$ cat config.mk
export PLATFORM = ihp-sg13g2
export DESIGN_NAME = gps_uart_rx
export DESIGN_NICKNAME = d
export VERILOG_FILES = /design/src/rtl/gps_pkg.sv /design/src/rtl/bit_synchronizer.sv /design/src/rtl/gps_uart_rx.sv
export SDC_FILE = /design/constraint.sdc
export NUM_CORES = 1
export LEC_CHECK = 0
export BUFFER_PORTS_ARGS = -buffer_cell sg13g2_buf_2
export CAP_MARGIN = 5
export CORE_MARGIN = 20
export CORE_UTILIZATION = 58
export CTS_CLUSTER_DIAMETER = 40
export DETAILED_ROUTE_END_ITERATION = 8
export PLACE_DENSITY = 0.81
export SLEW_MARGIN = 20
export SYNTH_ARGS = -nofsm -noshare
export SYNTH_HDL_FRONTEND = slang
export SYNTH_SLANG_ARGS = --single-unit
$ cat constraint.sdc
create_clock -name clock -period 1.55 [get_ports clock]
set_input_delay 0.0775 -clock clock [delete_from_list [all_inputs] [get_ports clock]]
set_output_delay 0.0775 -clock clock [all_outputs]
set_load 0.005 [all_outputs]
$ cat src/rtl/gps_pkg.sv
// Shared definitions for the GPS date path: UART receiver state encoding,
// default frame/line parameters and a debug helper for state names.
package gps_pkg;

  localparam int unsigned S_Size = 3;

  typedef enum logic [S_Size-1:0] {
    S_IDLE  = 3'd0,
    S_START = 3'd1,
    S_DATA  = 3'd2,
    S_STOP  = 3'd3,
    S_WAIT  = 3'd4
  } uart_state_e;

  localparam int unsigned DefaultB       = 8;
  localparam int unsigned DefaultClockHz = 100_000_000;
  localparam int unsigned DefaultBaud    = 9600;

  // Five ASCII characters, space padded, for waveform/debug annotation.
  function automatic logic [39:0] state_name(input uart_state_e s);
    logic [39:0] name;
    case (s)
      S_IDLE:  name = "IDLE ";
      S_START: name = "START";
      S_DATA:  name = "DATA ";
      S_STOP:  name = "STOP ";
      S_WAIT:  name = "WAIT ";
      default: name = "?????";
    endcase
    return name;
  endfunction

endpackage

$ cat src/rtl/bit_synchronizer.sv
// Two-flop synchroniser for a single asynchronous input; the reset value is
// chosen to match the input's idle level so no false edge appears at reset.
module bit_synchronizer #(
  parameter logic ResetValue = 1'b1
) (
  input  logic clock,
  input  logic reset,
  input  logic d,
  output logic q
);

  logic stage1_q, stage1_d;
  logic stage2_q, stage2_d;

  always_comb begin
    stage1_d = d;
    stage2_d = stage1_q;
  end

  always_ff @(posedge clock or posedge reset) begin
    if (reset) begin
      stage1_q <= ResetValue;
      stage2_q <= ResetValue;
    end else begin
      stage1_q <= stage1_d;
      stage2_q <= stage2_d;
    end
  end

  assign q = stage2_q;

endmodule

$ cat src/rtl/gps_uart_rx.sv
// 8N1 UART receiver feeding the GPZDA parser: one-cycle load strobe per good
// byte, one-cycle frame_error strobe per bad stop bit (byte discarded).
module gps_uart_rx
  import gps_pkg::*;
#(
  parameter int unsigned B       = DefaultB,
  parameter int unsigned ClockHz = DefaultClockHz,
  parameter int unsigned Baud    = DefaultBaud
) (
  input  logic         clock,
  input  logic         reset,
  input  logic         rx,
  output logic         load,
  output logic [B-1:0] data,
  output logic         frame_error,
  output logic         busy
);

  localparam int unsigned Div  = ClockHz / Baud;
  localparam int unsigned Half = Div / 2;
  localparam int unsigned CW   = $clog2(Div);
  localparam int unsigned BW   = (B > 1) ? $clog2(B) : 1;

  localparam logic [CW-1:0] HalfM1  = CW'(Half - 1);
  localparam logic [CW-1:0] DivM1   = CW'(Div - 1);
  localparam logic [BW-1:0] LastBit = BW'(B - 1);

  generate
    if (Div < 4) begin : g_div_check
      $error("gps_uart_rx: ClockHz/Baud must be at least 4");
    end
    if (B < 2) begin : g_b_check
      $error("gps_uart_rx: B must be at least 2");
    end
  endgenerate

  logic rx_s;

  bit_synchronizer #(
    .ResetValue(1'b1)
  ) u_rx_sync (
    .clock(clock),
    .reset(reset),
    .d    (rx),
    .q    (rx_s)
  );

  uart_state_e   state_q, state_d;
  logic [CW-1:0] count_q, count_d;
  logic [BW-1:0] bit_q, bit_d;
  logic [B-1:0]  shift_q, shift_d;
  logic [B-1:0]  data_q, data_d;
  logic          load_q, load_d;
  logic          frame_error_q, frame_error_d;
  logic          busy_q, busy_d;

  always_comb begin
    state_d       = state_q;
    count_d       = count_q + 1'b1;
    bit_d         = bit_q;
    shift_d       = shift_q;
    data_d        = data_q;
    load_d        = 1'b0;
    frame_error_d = 1'b0;

    case (state_q)
      S_IDLE: begin
        count_d = '0;
        if (!rx_s) state_d = S_START;
      end
      S_START: begin
        if (count_q == HalfM1) begin
          count_d = '0;
          state_d = rx_s ? S_IDLE : S_DATA;
        end
      end
      S_DATA: begin
        if (count_q == DivM1) begin
          count_d = '0;
          shift_d = {rx_s, shift_q[B-1:1]};
          if (bit_q == LastBit) begin
            bit_d   = '0;
            state_d = S_STOP;
          end else begin
            bit_d = bit_q + 1'b1;
          end
        end
      end
      S_STOP: begin
        // Returning to Idle at mid stop bit leaves half a bit to catch the
        // next start edge of a back-to-back frame.
        if (count_q == DivM1) begin
          count_d = '0;
          if (rx_s) begin
            data_d  = shift_q;
            load_d  = 1'b1;
            state_d = S_IDLE;
          end else begin
            frame_error_d = 1'b1;
            state_d       = S_WAIT;
          end
        end
      end
      S_WAIT: begin
        count_d = '0;
        if (rx_s) state_d = S_IDLE;
      end
      default: begin
        count_d = '0;
        state_d = S_IDLE;
      end
    endcase

    busy_d = (state_d != S_IDLE);
  end

  always_ff @(posedge clock or posedge reset) begin
    if (reset) begin
      state_q       <= S_IDLE;
      count_q       <= '0;
      bit_q         <= '0;
      shift_q       <= '0;
      data_q        <= '0;
      load_q        <= 1'b0;
      frame_error_q <= 1'b0;
      busy_q        <= 1'b0;
    end else begin
      state_q       <= state_d;
      count_q       <= count_d;
      bit_q         <= bit_d;
      shift_q       <= shift_d;
      data_q        <= data_d;
      load_q        <= load_d;
      frame_error_q <= frame_error_d;
      busy_q        <= busy_d;
    end
  end

  assign load        = load_q;
  assign data        = data_q;
  assign frame_error = frame_error_q;
  assign busy        = busy_q;

endmodule

Word level (Yosys, flattened, before mapping)
Cells that the tools add are included.
- memories kept: 0
- latch bits: 0
- word-level logic and storage cells: 43
- bits in writable memories: 0
- output and inout port bits: 11
- bits of input ports: 3
- bits in read-only memories: 0
- register bits after elaboration: 41
- add/sub/neg operators: 2
- bitwise gates (word level): 0
- mux-type cells: 19
- divide/modulo/power cells: 0
- reductions and logical operators: 5
- order comparisons: 0
- $mul: 0
- eq/ne operators: 7
- shift operators: 0
- operator list (operator ; number):
    14-bit 2-to-1 mux ; 2
    14-bit case mux with 2 select lines ; 1
    3-bit 2-to-1 mux ; 8
    3-bit case mux with 5 select lines ; 1
    14-bit by 1-bit adder with 14-bit output (second input constant) ; 1
    14-bit by 13-bit == test with 1-bit output (second input constant) ; 1
    14-bit == test (second input constant) ; 1
    3-bit by 2-bit == test with 1-bit output (second input constant) ; 2
    3-bit == test (second input constant) ; 2
    1-bit 2-to-1 mux ; 6
    3-bit by 1-bit adder with 3-bit output (second input constant) ; 1
    3-bit by 1-bit == test with 1-bit output (second input constant) ; 1
    3-bit logical NOT ; 1
    3-bit AND reduction ; 1
    3-bit nonzero test ; 1
    2-bit 2-to-1 mux ; 1
    2-bit AND reduction ; 1
    2-bit OR reduction ; 1

Longest topological paths before layout
Gate-level depths: netlist of run 1.
- depth in word-level cells: 5
- mapped depth: 6

Cells and area by module
A second synthesis of run 1 with hierarchy kept.
- cell total of the unflattened synthesis: 162
- area, all modules: 3334.8 um^2
- by module, submodules not included (module ; cells an instance ; area each (um^2) ; times used ; sequential area each (um^2)):
    gps_uart_rx ; 157 ; 3215.1 ; 1 ; 1910.6
    bit_synchronizer ; 5 ; 119.8 ; 1 ; 98.0

Worst setup path before layout of run 1
No wires, ideal clock.
- path type: register -> register
- start point: register count_q[0]
- end point: register data_q[0], in the netlist data[0]
- path buffers: 1
- setup time: 0.118 ns
- period minus slack after synthesis: 1.285 ns
- data arrival time: 1.167 ns
- setup slack: 0.265 ns
- cell stages (with the launch flop): 7
- cells stage by stage: dfrbpq_1 -> nand4_1 -> nor4_2 -> nand2_2 -> or3_1 -> buf_8 -> mux2_1
- longest elaborated chain between the ends: 2
- ends and longest elaborated chain (element ; RTL line ; RTL):
    from (decl) ; gps_uart_rx.sv:49 ; logic [CW-1:0] count_q, count_d;
    from (signal assigned) ; gps_uart_rx.sv:129 ; count_q <= count_d;
    14-bit == test ; gps_uart_rx.sv:92 ; if (count_q == DivM1) begin
    3-bit AND reduction (no source line) ; - ;
    to (signal assigned) ; gps_uart_rx.sv:132 ; data_q <= data_d;
    to (decl) ; gps_uart_rx.sv:52 ; logic [B-1:0] data_q, data_d;
No other way between the ends.
A chain may end at the register's enable or synchronous reset.

Final worst setup path of run 1
- start point: register count_q[3]
- end point: register data_q[3], in the netlist data[3]
Same word-level chain as after synthesis.

==> impl_metrics.py, run 1 <==
metrics = {
    "detailed_routing": {
        "postRouteWirelength_um": 4776,
        "drt_first_iter_violations": 104,
        "metal4RoutedLength_um": 54,
        "route.metal3.wl_um": 1928,
        "post_drt_wl_per_cell_um": 24.62,
        "antenna_violation_net_count_after_detailed_routing": 0,
        "drc_errors": 0,
        "topRoutingLayerUsed": "Metal5",
        "routed_length_on_metal2_um": 2771,
        "dr_total_vias": 1210,
        "route.detailed.vias_per_inst": 6.237,
        "dr.pass1.iters": 4,
    },
    "cells_and_area": {
        "mostFrequentLayoutCells": "sg13g2_dfrbpq_1 (41), sg13g2_nor2_1 (18), sg13g2_inv_1 (15), sg13g2_mux2_1 (15), sg13g2_buf_2 (15)",
        "insertedDiodeCount": 0,
        "fillerInstances": 248,
        "final_layout_size_suffix_gt1_share_pct": 13.40,
        "nets": 192,
        "syn2layout_area_growth_pct": 10.84,
        "post_route_utilization_pct": 67.61,
        "instances_no_fill": 194,
        "layout_commonest_cell": "sg13g2_dfrbpq_1",
    },
    "clock_tree": {
        "cts-resized-gates": 0,
        "max-clock-path-buffers": 2,
        "cts.sinks": 41,
        "htree_num_levels": 3,
        "clk_pin_slew_ps": 40,
        "cts_root_buf": "sg13g2_buf_4",
        "clock_latency_late_sink_ps": 230,
        "cts-buffers-inserted": 9,
        "tritoncts": "built",
    },
    "worst_setup_path": {
        "crit_end": "data[3]$_DFFE_PP0P_",
        "reg2reg_setup_slack_ps": 190,
        "worstSetupEndpointType": "register",
        "critical_path.reg2reg.startpoint": "count_q[3]$_DFF_PP0_",
        "critical_setup_path_kind": "reg2reg",
        "worst_endpoint_data_arrival_time_ps": 1470,
        "critical_path.most_common_cell": "sg13g2_buf_2",
        "cp-start-kind": "register",
        "largest_stage_delay_worst_path_ps": 230,
        "worst_path_dominant_cell_family": "simple AND/OR/NAND/NOR gates",
        "worst_r2r_endpoint": "data[3]$_DFFE_PP0P_",
        "worst-path-max-fanout": 8,
        "critical-path-slowest-cell": "sg13g2_dfrbpq_1",
        "critical_path.startpoint": "count_q[3]$_DFF_PP0_",
        "cp.required_ps": 1660,
        "cp_num_cells": 7,
        "worst_reg_to_reg_cells": 7,
        "critical_path_buf_inv_count": 2,
        "worstPathCellList": "nand4_1 > nor4_2 > buf_2 > nand2_2 > or3_1 > buf_2 > mux2_1",
    },
    "pwr": {
        "p_sw_share_pct": 16.18,
        "power.total_mw": 2.124,
        "power.sequential.fraction_pct": 73.0,
        "p_sw_mw": 0.3437,
        "p_int_mw": 1.780,
        "max-vdd-ir-drop_mv": 2.999,
        "clkPwrFrac_pct": 21.9,
        "total_leakage_power_nw": 127.6,
        "cellPowerDensity_nw_per_um2": 584.2,
        "combinationalPowerShare_pct": 5.1,
    },
    "synth": {
        "synth_top_cell_by_area": "sg13g2_dfrbpq_1",
        "syn-num-nets": 157,
        "synth-warning-count": 1,
        "synthCells": 154,
        "synth-seq-area-share_pct": 61.23,
        "synthTopCellsByArea": "sg13g2_dfrbpq_1 (61%), sg13g2_mux2_1 (8.3%), sg13g2_xnor2_1 (4.9%), sg13g2_nor2_1 (4.0%), sg13g2_nand4_1 (2.7%)",
        "netlist_area_um2": 3280,
        "synth_top_area_share_pct": 61.23,
        "yosys_register_bits": 41,
        "syn_area_per_cell_um2": 21.30,
        "ys_types": 26,
        "synth-main-ff-cell": "sg13g2_dfrbpq_1",
    },
    "floorplanning": {
        "starting_density_of_the_core_pct": 61.00,
        "vertical_die_dimension_um": 115.2,
        "floorplan.core_area_um2": 5378,
        "num_tap_cells": 0,
        "rows": 19,
        "count_of_pins_on_the_block_boundary": 14,
        "die_width_um": 115.2,
        "design.die.area_um2": 13270,
    },
    "sta": {
        "final.setup_skew_ps": 4.663,
        "slew_margin_rel_pct": 90.54,
        "pins_over_their_fanout_limit": 0,
        "maximum_clock_frequency_mhz": 735.4,
        "rsz_0062_raised_after_global_routing": "no",
        "worst_slew_pin_slew_ps": 237.1,
        "report.final.setup_viol": 0,
        "finalCriticalPeriod_ps": 1360,
        "hold_violations": 0,
        "final.setup.tns_ps": 0,
        "finalMaxSlewViolations": 0,
        "min_period_over_period_pct": 87.73,
    },
    "global_route": {
        "grt_max_degree": 9,
        "grt_first_pass_wirelength_um": 7992,
        "groute.usage.overall_pct": 5.399,
        "antenna_found_initial": 0,
        "first_global_vias": 1253,
        "global_route.overflow_total": 0,
    },
    "placement": {
        "dp_hpwl_um": 3566,
        "port_buffers": 13,
        "dp.cells": 175,
        "place_congestion": 0.4944,
    },
    "worst_hold_path": {
        "hold_path_class": "in2async",
    },
    "flow_run": {
        "maxCapViolCount": 0,
    },
    "outcome": {
        "outcome": "completed",
    },
}
[per-layer routing]
metal	global-route usage, %	vias to the layer above
Metal5	0	-
Metal4	0	3
Metal3	7.769	19
Metal2	14.76	549
Metal1	-	639
[worst min path at each step]
stage	startpoint	end	slack (ps)	depth (start not counted)
finish	reset	bit_q[2]$_DFFE_PP0P_	140	2
global route	reset	data[7]$_DFFE_PP0P_	140	2
CTS	reset	data[7]$_DFFE_PP0P_	140	2
detailed placement	u_rx_sync.stage1_q$_DFF_PP1_	u_rx_sync.q$_DFF_PP1_	190	0
global placement	u_rx_sync.stage1_q$_DFF_PP1_	u_rx_sync.q$_DFF_PP1_	190	0
floorplan	rx	u_rx_sync.stage1_q$_DFF_PP1_	130	1
[cell families (layout without fill, tap and decap cells)]
logic type,count (synthesis),in the layout,synth area share [%]
multiplexers,15,15,8.296
AO/OA/AOI/OAI,8,8,2.434
flip-flops,41,41,61.23
XOR/XNOR,16,16,7.080
buffers and inverters,11,51,2.710
AND/OR/NAND/NOR,63,63,18.25
[cells in the mapped netlist (2+ instances only)]
library cell     instances
sg13g2_a21o_1            2
sg13g2_a21oi_1           3
sg13g2_and2_1            3
sg13g2_and3_1            3
sg13g2_and4_1            4
sg13g2_dfrbpq_1         41
sg13g2_inv_1             8
sg13g2_mux2_1           15
sg13g2_nand2_1           7
sg13g2_nand3_1           6
sg13g2_nand4_1           8
sg13g2_nor2_1           18
sg13g2_nor2b_1           6
sg13g2_o21ai_1           3
sg13g2_or3_1             2
sg13g2_xnor2_1          11
sg13g2_xor2_1            5
[flip-flops by register name, summed over array words and instances (netlist names)]
register / count
count_q: 14
data: 8
shift_q: 8
bit_q: 3
state_q: 3
busy: 1
frame_error: 1
load: 1
u_rx_sync.q: 1
u_rx_sync.stage1_q: 1
[worst register-to-register path, delay by kind of cell (launching register included)]
family | cells | stage delay, ps
and+or+nand+nor | 4 | 570
buffers and inverters | 2 | 280
DFF | 1 | 230
muxes | 1 | 160
[power by group through the flow]
| stage | Combinational, mW | Clock [mW] | Sequential, mW |
|---|---|---|---|
| 6_report | 0.109 | 0.465 | 1.55 |
| 5_1_grt | 0.124 | 0.516 | 1.55 |
| 4_1_cts | 0.110 | 0.477 | 1.55 |
| 3_5_place_dp | 0.105 | 0 | 1.57 |
| 3_3_place_gp | 0.100 | 0 | 1.56 |
| 2_1_floorplan | 0.0778 | 0 | 1.56 |
[repair_timing]
item | CTS | global route
setup buffers | 0 | 2
endpoints found under the hold margin | 1 | 0
setup endpoints to repair | 0 | 11
hold buffers | 1 | 0
[area by class of cell]
cell class | instances | area [um^2] | share of cell area [%]
Sequential cell | 41 | 2009 | 55.24
Multi-Input combinational cell | 102 | 1183 | 32.53
Timing Repair Buffer | 27 | 232.2 | 6.387
Clock buffer | 9 | 130.6 | 3.593
Inverter | 8 | 43.55 | 1.198
Clock inverter | 7 | 38.10 | 1.048
[stage by stage]
step           area [um^2]  worst slack (ps)  hold slack (ps)
5_1_grt               3636             100.5            137.1
2_1_floorplan         3280             265.4            128.3
3_3_place_gp          3435             215.3            188.3
6_report              3636             190.2            142.6
3_5_place_dp          3435             116.0            190.3
4_1_cts               3620             91.18            136.9
(Power assumes the default switching activity.)
==> run 2: changes to the inputs <==
--- a/config.mk
+++ b/config.mk
@@ -7,10 +7,10 @@
 export LEC_CHECK = 0
 export BUFFER_PORTS_ARGS = -buffer_cell sg13g2_buf_2
 export CAP_MARGIN = 5
-export CORE_MARGIN = 20
 export CORE_UTILIZATION = 58
 export CTS_CLUSTER_DIAMETER = 40
 export DETAILED_ROUTE_END_ITERATION = 8
+export GPL_ROUTABILITY_DRIVEN = 1
 export PLACE_DENSITY = 0.81
 export SLEW_MARGIN = 20
 export SYNTH_ARGS = -nofsm -noshare
==> constraint.sdc (replaced) <==
create_clock -name clock -period 1.55 [get_ports clock]
set_input_delay 0 -clock clock [delete_from_list [all_inputs] [get_ports clock]]
set_output_delay 0 -clock clock [all_outputs]
set_load 0.005 [all_outputs]
==> run 2 against run 1 <==
  * Die area down 8.5%
  * Sequential share of layout area up 0.14 points
  * Global-route usage up 0.41 points
  * Via count down 1.3%
  * Register-to-register slack about the same
  * Clock skew down 1.2 ps
  * Worst hold slack worse by 51 ps
  * Non-clock buffer count down 1
  * Combinational power down 5%
  * Setup slack better by 4.8 ps
  * Utilization down 0.17 points
  * Cell area down 0.25%
==> impl_metrics.py, run 2 (synthesis gave the netlist of run 1 again) <==
metrics = {
    "clock_tree": {
        "clk_pin_slew_ps": 40,
        "cts.sinks": 41,
        "htree_num_levels": 3,
        "clock_latency_late_sink_ps": 220,
        "cts_post_setup_buffers_inserted": 0,
        "max-clock-path-buffers": 2,
        "tritoncts": "built",
        "cts_root_buf": "sg13g2_buf_4",
        "cts-buffers-inserted": 9,
    },
    "detailed_routing": {
        "drt_first_iter_violations": 57,
        "drc_errors": 0,
        "topRoutingLayerUsed": "Metal5",
        "route.metal3.wl_um": 1902,
        "post_drt_wl_per_cell_um": 23.43,
        "dr_total_vias": 1194,
        "routed_length_on_metal2_um": 2483,
        "antenna_violation_net_count_after_detailed_routing": 0,
        "metal4RoutedLength_um": 128,
        "dr.pass1.iters": 4,
        "route.detailed.vias_per_inst": 6.187,
        "postRouteWirelength_um": 4522,
    },
    "pwr": {
        "total_leakage_power_nw": 126.6,
        "power.total_mw": 2.117,
        "max-vdd-ir-drop_mv": 2.904,
        "cellPowerDensity_nw_per_um2": 583.7,
    },
    "sta": {
        "finalMaxSlewViolations": 0,
        "report.final.setup_viol": 0,
        "hold_violations": 0,
        "final.setup_skew_ps": 3.508,
        "finalCriticalPeriod_ps": 1355,
        "worst_slew_pin_slew_ps": 231.4,
        "rsz_0062_raised_after_global_routing": "no",
        "maximum_clock_frequency_mhz": 738.0,
        "min_period_over_period_pct": 87.42,
        "final.setup.tns_ps": 0,
        "pins_over_their_fanout_limit": 0,
        "slew_margin_rel_pct": 90.77,
    },
    "floorplanning": {
        "design.die.area_um2": 12150,
        "floorplan.core_area_um2": 5378,
        "starting_density_of_the_core_pct": 61.00,
        "rows": 19,
        "die_width_um": 110.2,
        "num_tap_cells": 0,
        "vertical_die_dimension_um": 110.2,
        "count_of_pins_on_the_block_boundary": 14,
    },
    "worst_setup_path": {
        "worstSetupEndpointType": "register",
        "worst_reg_to_reg_cells": 6,
        "worst_r2r_endpoint": "data[3]$_DFFE_PP0P_",
        "critical_setup_path_kind": "reg2reg",
        "critical_path.reg2reg.startpoint": "count_q[3]$_DFF_PP0_",
        "worst-path-max-fanout": 5,
        "cp.required_ps": 1660,
        "reg2reg_setup_slack_ps": 200,
        "cp-start-kind": "register",
        "worst_endpoint_data_arrival_time_ps": 1460,
        "critical_path.startpoint": "count_q[3]$_DFF_PP0_",
    },
    "worst_hold_path": {
        "hold_path_class": "in2async",
    },
    "global_route": {
        "groute.usage.overall_pct": 5.811,
        "grt_max_degree": 9,
        "global_route.overflow_total": 0,
        "first_global_vias": 1266,
        "grt_first_pass_wirelength_um": 7725,
        "antenna_found_initial": 0,
    },
    "outcome": {
        "outcome": "completed",
    },
    "flow_run": {
        "maxCapViolCount": 0,
    },
    "cells_and_area": {
        "syn2layout_area_growth_pct": 10.56,
        "nets": 191,
        "insertedDiodeCount": 0,
        "largest_reg_flops": 14,
        "final_layout_size_suffix_gt1_share_pct": 12.95,
        "largest_register": "count_q",
        "fillerInstances": 256,
        "layout_commonest_cell": "sg13g2_dfrbpq_1",
        "mostFrequentLayoutCells": "sg13g2_dfrbpq_1 (41), sg13g2_nor2_1 (18), sg13g2_inv_1 (15), sg13g2_mux2_1 (15), sg13g2_buf_2 (14)",
        "finalInstanceArea_um2": 3627,
    },
    "placement": {
        "postPlaceCellArea_um2": 3442,
        "place_congestion": 0.4524,
        "port_buffers": 13,
        "dp_hpwl_um": 3453,
    },
}
==> run 2: cell count changes in the layout (fill, tap and decap cells not counted), sizes merged <==
cell | previous run | this run
buf | 35 | 34
==> run 2: critical path: stages (launching register included) <==
cell,delay [ps]
sg13g2_dfrbpq_1,240
sg13g2_nand4_1,180
sg13g2_nor4_2,220
sg13g2_nand2_2,130
sg13g2_or3_1,170
sg13g2_buf_1,130
sg13g2_mux2_1,160
==> run 2: metal layers <==
metal / vias to the layer above / track usage, %
Metal4: 2 / 0.1188
Metal3: 30 / 8.515
Metal5: - / 0
Metal1: 628 / -
Metal2: 534 / 15.56
==> run 2: worst max-delay path by stage <==
stage,cells past startpoint,end
after global placement,6,busy$_DFF_PP0_
after global routing,5,shift_q[5]$_DFFE_PP0P_
after floorplan,6,data[0]$_DFFE_PP0P_
final,6,data[3]$_DFFE_PP0P_
after detailed placement,6,data[3]$_DFFE_PP0P_
after CTS,6,data[3]$_DFFE_PP0P_
==> run 2: power by group <==
part	total, mW	switching, mW	internal [mW]
logic	0.104	0.0557	0.0480
registers	1.55	0.0471	1.51
clock network	0.460	0.234	0.226
total	2.12	0.336	1.78
==> run 2: layout make-up <==
| class | instances | area, um^2 | share of cell area [%] |
|---|---|---|---|
| Inverter | 8 | 43.55 | 1.201 |
| Timing Repair Buffer | 26 | 223.2 | 6.153 |
| Multi-Input combinational cell | 102 | 1183 | 32.62 |
| Sequential cell | 41 | 2009 | 55.38 |
| Clock buffer | 9 | 130.6 | 3.602 |
| Clock inverter | 7 | 38.10 | 1.051 |
==> run 2: timing repair <==
| action | 4_1_cts | 5_1_grt |
|---|---|---|
| hold endpoints to repair | 1 | 0 |
| gates resized for setup | 0 | 0 |
| setup endpoints to repair | 0 | 0 |
| hold buffers | 1 | 0 |
==> run 2: through the flow <==
step / utilization (%) / hold slack (ps) / worst slack (ps) / cells
CTS: 67.44 / 89.39 / 201.3 / 193
finish: 67.44 / 91.69 / 195.0 / 193
global route: 67.44 / 99.93 / 79.25 / 193
floorplan: - / 50.84 / 265.4 / 154
global placement: 64.00 / 112.7 / 287.0 / 176
detailed placement: 64.00 / 115.0 / 219.0 / 176
==> run 3: changes to the inputs <==
--- a/config.mk
+++ b/config.mk
@@ -7,11 +7,11 @@
 export LEC_CHECK = 0
 export BUFFER_PORTS_ARGS = -buffer_cell sg13g2_buf_2
 export CAP_MARGIN = 5
-export CORE_UTILIZATION = 58
+export CORE_ASPECT_RATIO = 1.5
+export CORE_UTILIZATION = 35
 export CTS_CLUSTER_DIAMETER = 40
 export DETAILED_ROUTE_END_ITERATION = 8
 export GPL_ROUTABILITY_DRIVEN = 1
-export PLACE_DENSITY = 0.81
 export SLEW_MARGIN = 20
 export SYNTH_ARGS = -nofsm -noshare
 export SYNTH_HDL_FRONTEND = slang
==> run 3 against run 2 <==
  * Utilization is 27 points lower
  * Critical path depth stayed put
  * Worst hold slack better by 26 ps
  * Clock skew hardly changed
  * Largest power group unchanged
  * Register-to-register slack worse by 30 ps
  * Highest routed layer is now Metal4
  * Routed wire length is 6.8% lower
  * Via count is 6.9% lower
  * Final cell count is 0.52% lower
  * Sequential share of layout area hardly changed
  * First-iteration DRC count is 5.3% higher
==> impl_metrics.py, run 3 (synthesis gave the netlist of run 1 again) <==
metrics = {
    "outcome": {
        "outcome": "completed",
    },
    "worst_setup_path": {
        "worst_reg_to_reg_cells": 6,
        "worst_r2r_endpoint": "shift_q[1]$_DFFE_PP0P_",
        "critical_setup_path_kind": "reg2reg",
        "cp-start-kind": "register",
        "worst_endpoint_data_arrival_time_ps": 1500,
        "worstSetupEndpointType": "register",
        "reg2reg_setup_slack_ps": 170,
        "cp.required_ps": 1660,
        "worst-path-max-fanout": 8,
        "critical_path.reg2reg.startpoint": "count_q[0]$_DFF_PP0_",
        "critical_path.startpoint": "count_q[0]$_DFF_PP0_",
    },
    "detailed_routing": {
        "drc_errors": 0,
        "dr.pass1.iters": 4,
        "post_drt_wl_per_cell_um": 21.94,
        "antenna_violation_net_count_after_detailed_routing": 0,
        "route.detailed.vias_per_inst": 5.792,
        "postRouteWirelength_um": 4213,
        "dr_total_vias": 1112,
        "drt_first_iter_violations": 60,
    },
    "cells_and_area": {
        "insertedDiodeCount": 0,
        "largest_register": "count_q",
        "post_route_utilization_pct": 40.61,
        "syn2layout_area_growth_pct": 10.51,
        "mostFrequentLayoutCells": "sg13g2_dfrbpq_1 (41), sg13g2_nor2_1 (18), sg13g2_buf_2 (17)",
        "nets": 190,
        "largest_reg_flops": 14,
        "layout_commonest_cell": "sg13g2_dfrbpq_1",
        "final_layout_size_suffix_gt1_share_pct": 14.58,
        "instances_no_fill": 192,
    },
    "floorplanning": {
        "die_width_um": 114.0,
        "floorplan.core_area_um2": 8927,
        "rows": 30,
        "count_of_pins_on_the_block_boundary": 14,
        "num_tap_cells": 0,
        "vertical_die_dimension_um": 153.6,
        "design.die.area_um2": 17510,
        "starting_density_of_the_core_pct": 36.75,
    },
    "placement": {
        "port_buffers": 13,
        "place_congestion": 0.4355,
        "dpl_worst_slack_ps": 172.7,
        "dp.cells": 175,
        "dp_hpwl_um": 3197,
    },
    "global_route": {
        "first_global_vias": 1131,
        "antenna_found_initial": 0,
        "global_route.overflow_total": 0,
        "groute.usage.overall_pct": 3.754,
        "grt_max_degree": 9,
        "grt_first_pass_wirelength_um": 7070,
    },
    "sta": {
        "slew_margin_rel_pct": 89.36,
        "min_period_over_period_pct": 89.25,
        "finalMaxSlewViolations": 0,
        "maximum_clock_frequency_mhz": 722.9,
        "report.final.setup_viol": 0,
        "hold_violations": 0,
        "post-route-worst-setup-slack_ps": 166.7,
        "final.setup_skew_ps": 3.397,
        "rsz_0062_raised_after_global_routing": "no",
        "final.setup.tns_ps": 0,
        "pins_over_their_fanout_limit": 0,
        "finalCriticalPeriod_ps": 1383,
        "worst_slew_pin_slew_ps": 266.7,
    },
    "clock_tree": {
        "htree_num_levels": 3,
        "clk_pin_slew_ps": 40,
        "cts.sinks": 41,
        "max-clock-path-buffers": 2,
        "cts-buffers-inserted": 9,
        "tritoncts": "built",
        "cts_post_setup_buffers_inserted": 0,
        "cts_root_buf": "sg13g2_buf_4",
        "clock_latency_late_sink_ps": 230,
    },
    "pwr": {
        "cellPowerDensity_nw_per_um2": 581.6,
        "total_leakage_power_nw": 344.6,
        "max-vdd-ir-drop_mv": 3.593,
    },
    "worst_hold_path": {
        "hold_path_class": "in2async",
    },
    "flow_run": {
        "maxCapViolCount": 0,
    },
}
==> run 3: critical path, cell delays in order, from the launching register on <==
cell and delay [ps]:
sg13g2_dfrbpq_1 240, sg13g2_nand4_1 170, sg13g2_nor4_2 270, sg13g2_nand4_1 160, sg13g2_buf_2 150, sg13g2_buf_1 130
sg13g2_mux2_1 140
==> run 3: worst max path at each step <==
stage,depth (start not counted),end,slack (ps)
2_1_floorplan,6,data[0]$_DFFE_PP0P_,270
3_3_place_gp,6,shift_q[0]$_DFFE_PP0P_,210
3_5_place_dp,6,shift_q[1]$_DFFE_PP0P_,170
4_1_cts,6,shift_q[1]$_DFFE_PP0P_,160
5_1_grt,6,shift_q[0]$_DFFE_PP0P_,40
6_report,6,shift_q[1]$_DFFE_PP0P_,170
==> run 3: layout make-up <==
cell class / instances / area (um^2)
Clock inverter: 7 / 38.10
Inverter: 8 / 43.55
Fill cell: 560 / 5302
Timing Repair Buffer: 25 / 221.4
Clock buffer: 9 / 130.6
Sequential cell: 41 / 2009
Multi-Input combinational cell: 102 / 1183
==> run 3: metal layers <==
metal   wire length, um  global-route usage, %
Metal4               54                      0
Metal2             2447                  10.59
Metal3             1710                  4.958
Metal5                0                      0
==> run 3: timing repair <==
| item | in CTS | in global routing |
|---|---|---|
| hold buffers | 1 | 0 |
| resized for setup | 0 | 0 |
| hold endpoints to repair | 1 | 0 |
| endpoints found under the setup margin | 0 | 0 |
==> run 3: power by group <==
part           internal, mW  switching (mW)
logic                0.0487          0.0547
clock network         0.226           0.230
registers              1.51          0.0422
total                  1.78           0.327
==> run 3: through the flow <==
stage	power [mW]	area (um^2)	hold WS (ps)
3_5_place_dp	1.668	3440	112.2
3_3_place_gp	1.666	3440	107.5
6_report	2.108	3625	117.7
5_1_grt	2.184	3625	134.3
2_1_floorplan	1.635	3280	50.84
4_1_cts	2.125	3625	116.9
